File: config.mk
export PLATFORM = asap7
export DESIGN_NAME = pc_sequencer
export DESIGN_NICKNAME = d
export VERILOG_FILES = /design/src/rtl/pc_sequencer.sv
export SDC_FILE = /design/constraint.sdc
export NUM_CORES = 1
export LEC_CHECK = 0
export BUFFER_PORTS_ARGS = -buffer_cell BUFx2_ASAP7_75t_R
export CAP_MARGIN = 20
export CORE_MARGIN = 1
export CORE_UTILIZATION = 45
export CORNER = BC
export CTS_CLUSTER_SIZE = 40
export DETAILED_ROUTE_END_ITERATION = 8
export PLACE_DENSITY = 0.71
export SLEW_MARGIN = 15
export SYNTH_ARGS = -nofsm -noshare
export SYNTH_HDL_FRONTEND = slang
export SYNTH_SLANG_ARGS = --single-unit
File: constraint.sdc
# times in ps, capacitances in fF
create_clock -name clk -period 210 [get_ports clk]
set_input_delay 10.5 -clock clk [delete_from_list [all_inputs] [get_ports clk]]
set_output_delay 10.5 -clock clk [all_outputs]
set_load 1 [all_outputs]
File: src/rtl/pc_sequencer.sv
// Fetch/decode/execute/advance sequencer driving the program counter's halt/load controls.
// Optional `DEBUG_STEP_EN adds a STEP_WAIT state gated by dbg_step after each instruction.
module pc_sequencer #(
  parameter int PC_WIDTH    = 8,
  parameter int IR_WIDTH    = 16,
  parameter int MEM_TIMEOUT = 15
) (
  input  logic                clk,
  input  logic                reset,
  output logic                imem_req,
  input  logic                imem_ready,
  input  logic [IR_WIDTH-1:0] imem_rdata,
  output logic [IR_WIDTH-1:0] ir_out,
  output logic                ir_valid,
  input  logic                dec_is_mem,
  input  logic                dec_is_halt,
  input  logic                dec_br_taken,
  input  logic [PC_WIDTH-1:0] dec_target,
  output logic                mem_start,
  input  logic                mem_done,
  input  logic                resume,
  output logic                pc_halt,
  output logic                pc_load_en,
  output logic [PC_WIDTH-1:0] pc_load_val,
  output logic                halted,
  output logic                fault,
  output logic [2:0]          state_dbg,
  input  logic                dbg_step
);
  typedef enum logic [2:0] {
    FETCH = 3'd0, DECODE = 3'd1, EXECUTE = 3'd2,
    ADVANCE = 3'd3, HALTED = 3'd4, STEP_WAIT = 3'd5
  } state_t;

  localparam int CW = $clog2(MEM_TIMEOUT + 1);

  state_t                state;
  logic                  is_mem_q;
  logic                  br_q;
  logic [PC_WIDTH-1:0]   target_q;
  logic [CW-1:0]         wait_cnt;

  assign imem_req  = (state == FETCH);
  assign ir_valid  = (state == DECODE);
  assign halted    = (state == HALTED);
  assign state_dbg = state;

`ifndef DEBUG_STEP_EN
  logic unused_dbg_step;
  assign unused_dbg_step = dbg_step;
`endif

  always_ff @(posedge clk) begin
    if (reset) begin
      state       <= FETCH;
      ir_out      <= '0;
      fault       <= 1'b0;
      is_mem_q    <= 1'b0;
      br_q        <= 1'b0;
      target_q    <= '0;
      wait_cnt    <= '0;
      mem_start   <= 1'b0;
      pc_halt     <= 1'b1;
      pc_load_en  <= 1'b0;
      pc_load_val <= '0;
    end else begin
      // PC controls are only released for the single cycle spent in ADVANCE
      mem_start   <= 1'b0;
      pc_halt     <= 1'b1;
      pc_load_en  <= 1'b0;
      pc_load_val <= '0;
      case (state)
        FETCH: if (imem_ready) begin
          ir_out <= imem_rdata;
          state  <= DECODE;
        end
        DECODE: begin
          wait_cnt <= '0;
          if (dec_is_halt) begin
            is_mem_q <= 1'b0;
            br_q     <= 1'b0;
            target_q <= '0;
            state    <= HALTED;
          end else begin
            is_mem_q  <= dec_is_mem;
            br_q      <= dec_br_taken;
            target_q  <= dec_target;
            mem_start <= dec_is_mem;
            state     <= EXECUTE;
          end
        end
        EXECUTE: begin
          if (!is_mem_q || mem_done) begin
            pc_halt     <= 1'b0;
            pc_load_en  <= br_q;
            pc_load_val <= br_q ? target_q : '0;
            state       <= ADVANCE;
          end else if (wait_cnt == CW'(MEM_TIMEOUT - 1)) begin
            fault    <= 1'b1;
            br_q     <= 1'b0;
            target_q <= '0;
            state    <= HALTED;
          end else begin
            wait_cnt <= wait_cnt + 1'b1;
          end
        end
`ifdef DEBUG_STEP_EN
        ADVANCE:   state <= STEP_WAIT;
        STEP_WAIT: if (dbg_step) state <= FETCH;
`else
        ADVANCE:   state <= FETCH;
        STEP_WAIT: state <= FETCH;
`endif
        // branch state was cleared on entry, so resume always yields PC+1
        HALTED: if (resume && !fault) begin
          pc_halt <= 1'b0;
          state   <= ADVANCE;
        end
        default: state <= FETCH;
      endcase
    end
  end
endmodule

==> impl_metrics.ini, run 1 <==
[timing]
finalWorstPathRequiredPeriod_ps = 194.4
setup_viol = 0
fin_skew_ps = 4.414
fmax_mhz = 5144
fin_ws_ps = 15.59
finalCritPeriodShare_pct = 92.58
maxSlewHeadroom_pct = 68.46
worstMarginPinSlew_ps = 100.9
final_hold_viol_count = 0
rsz0062_at_grt = no
final-max-slew-violation-count = 0
setup_tns_ps = 0

[cts]
clk_latency_ps = 42
h-tree-depth = 2
numCtsBuffers = 5
cts_buffer_depth = 2
ctsResizeCount = 0
cts_hold_buf = 45
cts_setup_buffers = 0
clock_sinks = 45
cts_tree = done
cts_root_buffer = BUFx2
clk_pin_slew_ps = 30

[worst_hold_path]
hold_path.startpoint = dec_is_halt
min_delay_path_depth = 4
min_path_type = in2reg
hold_path_end = state_dbg[2]

[finish]
fin_util_pct = 62.25
final_cells = 398
antenna_cells = 0
drive_above_1_share_pct = 57.65
nFillCells = 345
layout.nets = 372
syn_to_final_growth_pct = 31.46

[power_and_ir_drop]
p_leak_uw = 0.02364
power.density_nw_per_um2 = 28060
p_total_uw = 1108
peakVddDrop_mv = 5.608

[synthesis]
yosysWarnings = 1
synth_compound_area_share_pct = 19.08
synthXorXnorAreaFrac_pct = 0
synth-seq-area-share_pct = 43.69
synth-seq-cells = 45
synth_cell_types = 33
syn-num-nets = 264
synthSimpleGateAreaFrac_pct = 23.74
synth_area_um2 = 30.04
synth_fa_ha_area_share_pct = 0
synth_comb_area_leader = simple AND/OR/NAND/NOR gates
avgSynthCellArea_um2 = 0.1300
synthesis.instances = 231

[setup_path]
reg2reg_depth = 5
arrival_ps = 184
required_ps = 200
r2r_start = state_dbg[0]
critPathCaptureType = output pin
r2r_setup_slack_ps = 25
path_buf_inv = 3
slowest_stage = DFFHQNx1
path_delay_family = flip-flops
critical_path_class = reg2out
crit_chain = INVx2, OR3x2, INVx1, BUFx2
max_stage_delay_ps = 61
r2r-end = pc_load_val[2]
worstPathMaxFanout = 12
crit_path_start_kind = register

[global_route]
grt-ovfl-total = 0
first_global_vias = 2312
grt.total_usage_pct = 7.396
grt_max_degree = 33
grt_pass1_wl_um = 987

[placed_design]
dp_slack_ps = 23.49
portBuffers = 65
dpl.hpwl_um = 407.7
dp_cells = 344
place.gp.congestion = 0.4971

[job]
cap_violations = 0

[floorplan]
rows = 29
pin_count = 67
die_h_um = 10.17
die_area_um2 = 103.4
die_x_um = 10.17
start_util_pct = 47.36
core-area_um2 = 63.42

[routing]
vias = 2294
drt_iter0_markers = 34
drc = 0
dr.pass1.iters = 2
wl_per_cell_um = 1.480
vias_per_cell = 5.764
ant_nets = 0
wl_um = 589

[outcome]
outcome = completed
[registers in the layout (all words and copies together), names as in the netlist, 3 cells and up]
| register | count |
|---|---|
| pc_load_val | 8 |
| wait_cnt | 4 |
| target_q | 8 |
| ir_out | 16 |
| state_dbg | 3 |
[tightest hold or removal path, cell delays in order]
cell and delay [ps]:
BUFx2 10, BUFx2 14, AOI21x1 8, AOI221x1 12
[layout make-up]
cell class / count / area (um^2) / share of cell area (%)
clock inverter: 1 / 0.1021 / 0.2585
inverter: 49 / 2.406 / 6.093
sequential: 45 / 13.12 / 33.23
timing repair buffer: 116 / 8.588 / 21.75
multi-input combinational: 122 / 12.86 / 32.57
clock buffer: 7 / 0.7144 / 1.809
tap: 58 / 1.691 / 4.284
[cell usage after synthesis]
library cell / number / area [um^2]
NAND2x1: 19 / 1.662
AOI211x1: 1 / 0.1750
AOI221x1: 1 / 0.2041
AOI21x1: 1 / 0.1166
OR5x1: 1 / 0.1166
AO32x1: 1 / 0.1166
BUFx3: 2 / 0.1750
OR4x1: 2 / 0.2041
INVx1: 44 / 1.925
NOR2x2: 8 / 1.166
DFFHQNx1: 45 / 13.12
OR3x1: 4 / 0.3499
AND4x1: 2 / 0.2041
AO211x2: 1 / 0.2333
NOR2x1: 8 / 0.6998
OR3x2: 2 / 0.2041
OR2x2: 1 / 0.08748
BUFx2: 7 / 0.5103
NOR3x1: 1 / 0.1604
AND5x1: 1 / 0.1166
INVx11: 1 / 0.1895
AO21x1: 5 / 0.4374
AND3x1: 6 / 0.5249
BUFx12f: 1 / 0.2624
AND4x2: 2 / 0.2333
INVx2: 3 / 0.1750
BUFx4f: 1 / 0.1166
OA211x2: 26 / 3.033
INVx6: 1 / 0.1166
BUFx6f: 4 / 0.5832
AO221x1: 2 / 0.2916
OA21x2: 11 / 1.123
AND2x2: 16 / 1.400
[power breakdown]
part / switching [uW] / internal [uW] / total [uW]
Clock: 109 / 80.6 / 190
Combinational: 195 / 235 / 430
Sequential: 61.8 / 426 / 488
[per-layer routing]
layer	up-vias	routed length, um	track usage [%]
M4	32	72	3.263
M2	1174	226	16.33
M3	128	263	14.27
M6	0	0	0
M5	0	26	2.309
M7	-	0	0
M1	960	-	-
[worst max-delay path by stage]
stage	depth (start not counted)	end	slack (ps)	startpoint
global route	4	ir_valid	8	state_dbg[1]
global placement	4	wait_cnt[2]	25	state_dbg[0]
CTS	4	ir_valid	15	state_dbg[1]
finish	4	ir_valid	16	state_dbg[1]
detailed placement	4	wait_cnt[2]	23	state_dbg[0]
floorplan	5	ir_out[10]	50	state_dbg[1]
[cell usage in the layout (no fill, tap or decap), types with 2 or more instances in the layout]
| cell | instances |
|---|---|
| INVx1 | 44 |
| NOR2x1 | 8 |
| INVx2 | 3 |
| AND3x1 | 6 |
| OR3x2 | 2 |
| OR3x1 | 4 |
| AND4x2 | 2 |
| OA211x2 | 26 |
| AO221x1 | 2 |
| NOR2x2 | 8 |
| AND2x2 | 16 |
| BUFx3 | 4 |
| OA21x2 | 11 |
| BUFx2 | 116 |
| AO21x1 | 5 |
| OR4x1 | 2 |
| AND4x1 | 2 |
| NAND2x1 | 19 |
| DFFHQNx1 | 45 |
[kinds of logic (layout without fill, tap and decap cells)]
logic type             after synthesis  in the layout
buffers and inverters               64            173
and+or+nand+nor                     73             73
AOI/OAI and AO/OA                   49             49
DFF                                 45             45
[per-stage QoR]
stage	cell area (um^2)	hold slack, ps
floorplan	30.03	12.07
global placement	35.31	26.08
detailed placement	35.31	25.93
CTS	39.41	0.1451
global route	39.48	1.820
finish	39.48	1.899
No activity file was read; power rests on OpenSTA's default activity.
==> run 2: changes to the inputs <==
Settings changed: BUFFER_PORTS_ARGS -buffer_cell BUFx2_ASAP7_75t_R to unset, DONT_BUFFER_PORTS set to 1, PLACE_DENSITY 0.71 to unset.
==> run 2 against run 1 <==
Compared with the run above:
- via count fell by 6.5%
- combinational power about the same
- worst hold slack worse by 0.48 ps
- count of clock-buffer cells in the layout is the same
- die area did not move
- fmax increased by 2.2%
- clock power is 32% higher
- routed wire length shrank 0.85%
- global-route usage shrank 0.20 points
- highest routed layer unchanged
- sequential cell count is the same
- critical path depth up 2
==> impl_metrics.ini, run 2 (same netlist as run 1, synthesis figures left out) <==
[job]
cap_violations = 0

[finish]
layout_commonest_cell = BUFx2
nFillCells = 326
layout_common_cells = 82 x BUFx2, 45 x DFFHQNx1, 44 x INVx1
fin_util_pct = 59.20
syn_to_final_growth_pct = 25.00
largest_reg_flops = 16
reg.largest.list = ir_out x16, pc_load_val x8, target_q x8
layout.nets = 339
regMostFlops = ir_out
drive_above_1_share_pct = 53.09
antenna_cells = 0

[timing]
finalCritPeriodShare_pct = 90.54
fin_skew_ps = 4.036
rsz0062_at_grt = no
finalWorstPathRequiredPeriod_ps = 190.1
finalHoldWorstSlack_ps = 1.422
setup_viol = 0
final-max-slew-violation-count = 0
final_hold_viol_count = 0
fmax_mhz = 5259
setup_tns_ps = 0
maxSlewHeadroom_pct = 80.54
worstMarginPinSlew_ps = 62.26

[power_and_ir_drop]
power.density_nw_per_um2 = 30860
p_leak_uw = 0.02270
p_total_uw = 1159
peakVddDrop_mv = 6.454

[cts]
cts_setup_buffers = 0
cts_buffer_depth = 2
cts_hold_buf = 77
h-tree-depth = 2
cts_root_buffer = BUFx2
clock_sinks = 45
clk_latency_ps = 42
clk_pin_slew_ps = 33
cts_tree = done
ctsResizeCount = 0
numCtsBuffers = 5

[routing]
drc = 0
dr.pass1.iters = 2
drt_iter0_markers = 45
wl_per_cell_um = 1.600
vias_per_cell = 5.879
vias = 2146
ant_nets = 0
wl_um = 584

[floorplan]
die_area_um2 = 103.4
die_h_um = 10.17
core-area_um2 = 63.42
pin_count = 67
die_x_um = 10.17
start_util_pct = 47.36
rows = 29

[global_route]
grt-ovfl-total = 0
grt_max_degree = 20
grt_pass1_wl_um = 940
grt.total_usage_pct = 7.199
first_global_vias = 2149

[worst_hold_path]
min_path_type = in2reg

[setup_path]
required_ps = 244
arrival_ps = 224
critPathCaptureType = register
worstPathMaxFanout = 18
critical_path_class = reg2reg
crit_path_start_kind = register

[placed_design]
place.gp.congestion = 0.5049
portBuffers = 0
dpl.hpwl_um = 379.5

[outcome]
outcome = completed
## run 2: worst paths after layout
check	cells after the start	from	endpoint	slack [ps]
hold reg to reg	1	target_q[3]	pc_load_val[3]	38
setup / recovery	6	state_dbg[0]	ir_out[14]	20
setup reg to reg	6	state_dbg[0]	ir_out[14]	20
hold / removal	4	imem_ready	state_dbg[1]	1
## run 2: through the flow
step	area, um^2	setup slack (ps)	instances
after detailed placement	30.78	22.65	280
final	37.54	19.86	365
after global placement	30.78	22.47	280
after floorplan	30.03	50.18	231
after CTS	37.54	23.44	365
after global routing	37.54	18.43	365
## run 2: area by class of cell
class                      instances  area (um^2)  area share, %
sequential                        45        13.12          34.95
multi-input combinational        122        12.86          34.25
timing repair buffer              83        6.313          16.82
inverter                          49        2.406          6.408
tap                               58        1.691          4.505
clock buffer                       7        1.035          2.757
clock inverter                     1       0.1166         0.3107
## run 2: power by group
part           internal, uW  switching [uW]
Combinational           226             202
Clock                   133             116
Sequential              426            54.0
## run 2: metal layers
layer / share of wire [%] / routed length (um) / track usage, %
M7: 0 / 0 / 0
M2: 38 / 222 / 14.95
M6: 0 / 0 / 0
M4: 10 / 60 / 3.505
M3: 46 / 268 / 14.02
M5: 5.8 / 34 / 2.813
## run 2: worst max-delay path: stages, from the launching register on
cell and delay, ps:
DFFHQNx1 66, NAND2x1 16, OR2x2 28, BUFx6f 22, NAND2x1 11, OA211x2 20
BUFx2 13
==> run 3: changes to the inputs <==
Settings changed: CAP_MARGIN 20 to 10.
Clock period 210 ps to 160 ps, I/O delays scaled along.
==> run 3 against run 2 <==
Compared with the run above:
- largest cell class is now multi-input gates
- first-iteration DRC count increased by 31%
- total power is 45% higher
- core utilization increased by 8.1 points
- sequential power grew 31%
- clock power rose by 16%
- the flow now finishes with violations (negative setup slack)
- final area is 14% higher
- critical endpoint is now target_q[7]
==> impl_metrics.ini, run 3 (same netlist as run 1, synthesis figures left out) <==
[floorplan]
die_x_um = 10.17
pin_count = 67
start_util_pct = 47.36
die_area_um2 = 103.4
die_h_um = 10.17
core-area_um2 = 63.42
rows = 29

[timing]
fin_skew_ps = 3.635
fmax_mhz = 6062
worstMarginPinSlew_ps = 57.15
setup_viol = 32
maxSlewHeadroom_pct = 82.14
fin_ws_ps = -4.952
finalCritPeriodShare_pct = 103.1
finalHoldWorstSlack_ps = 1.864
final_hold_viol_count = 0
final-max-slew-violation-count = 0
rsz0062_at_grt = yes
finalWorstPathRequiredPeriod_ps = 165.0

[placed_design]
dp_slack_ps = -7.416
dpl.hpwl_um = 397.9
portBuffers = 0
dp_cells = 300
place.gp.congestion = 0.5216

[outcome]
failed_checks = negative setup slack
outcome = complete, but fails checks

[setup_path]
crit_path_start_kind = register
worstPathMaxFanout = 6
arrival_ps = 206
required_ps = 201
critical_path_class = reg2reg
critPathCaptureType = register

[finish]
largest_reg_flops = 16
drive_above_1_share_pct = 62.96
layout.nets = 383
antenna_cells = 0
layout_commonest_cell = BUFx2
regMostFlops = ir_out
reg.largest.list = ir_out x16, pc_load_val x8, target_q x8
layout_common_cells = 97 x BUFx2, 44 x DFFHQNx1, 43 x INVx1
fin_util_pct = 67.29
final_cells = 409
syn_to_final_growth_pct = 42.09

[global_route]
grt_pass1_wl_um = 1040
grt_max_degree = 19
grt.total_usage_pct = 7.993
first_global_vias = 2312
grt-ovfl-total = 0

[job]
cap_violations = 0

[routing]
drc = 0
vias = 2393
dr.pass1.iters = 4
wl_per_cell_um = 1.711
vias_per_cell = 5.851
wl_um = 700
drt_iter0_markers = 59
ant_nets = 0

[cts]
cts_root_buffer = BUFx2
clk_latency_ps = 40
numCtsBuffers = 5
cts_tree = done
cts_buffer_depth = 2
clk_pin_slew_ps = 31
h-tree-depth = 2
clock_sinks = 45

[worst_hold_path]
min_path_type = in2reg

[power_and_ir_drop]
p_total_uw = 1676
p_leak_uw = 0.02897
power.density_nw_per_um2 = 39270
peakVddDrop_mv = 8.313
-- run 3: cell types whose count changed in the layout (fill, tap and decap cells not counted), sizes merged --
cell	previous run	this run
BUF	90	134
-- run 3: metal layers --
metal / wire length, um / vias to the layer above / GRT usage, %
M4: 77 / 42 / 3.022
M3: 326 / 151 / 15.54
M7: 0 / - / 0
M6: 0 / 0 / 0
M1: - / 982 / -
M2: 250 / 1218 / 17.33
M5: 46 / 0 / 3.233
-- run 3: critical path, stage by stage, from the launching register on --
cell	delay, ps
DFFHQNx2	49
BUFx6f	16
INVx6	5
OR5x1	35
BUFx3	20
OA211x2	22
OA21x2	17
-- run 3: timing repair --
action / 4_1_cts / 5_1_grt
endpoints found under the hold margin: 43 / 0
resized for setup: 7 / 20
hold buffers: 91 / 0
pin swaps: 5 / 12
setup endpoints to repair: 24 / 41
cloned: 1 / 3
setup buffers: 5 / 2
-- run 3: final timing paths --
check                from              to  slack (ps)  cells past startpoint
max          state_dbg[0]     target_q[7]          -5                      6
min                resume    state_dbg[1]           2                      4
max reg2reg  state_dbg[0]     target_q[7]          -5                      6
min reg2reg   target_q[3]  pc_load_val[3]          37                      1
-- run 3: through the flow --
stage	setup TNS (ps)	cell area [um^2]
3_3_place_gp	-89.97	32.82
4_1_cts	-83.82	41.23
6_report	-86.29	42.68
3_5_place_dp	-117.8	32.82
5_1_grt	-235.8	42.68
2_1_floorplan	0	30.03
-- run 3: final cells by class --
| class | count | area (um^2) |
|---|---|---|
| fillers | 314 | 20.75 |
| repair buffers | 127 | 10.79 |
| well taps | 58 | 1.691 |
| clock inverters | 1 | 0.07290 |
| flip-flops and latches | 45 | 13.14 |
| inverters | 49 | 2.420 |
| clock buffers | 7 | 0.9185 |
| multi-input cells | 122 | 13.65 |
-- run 3: power breakdown --
group	leakage, uW	total (uW)	internal [uW]	switching [uW]
Combinational	0.0208	755	419	337
Sequential	0.00735	630	560	69.6
Clock	0.000810	290	145	146
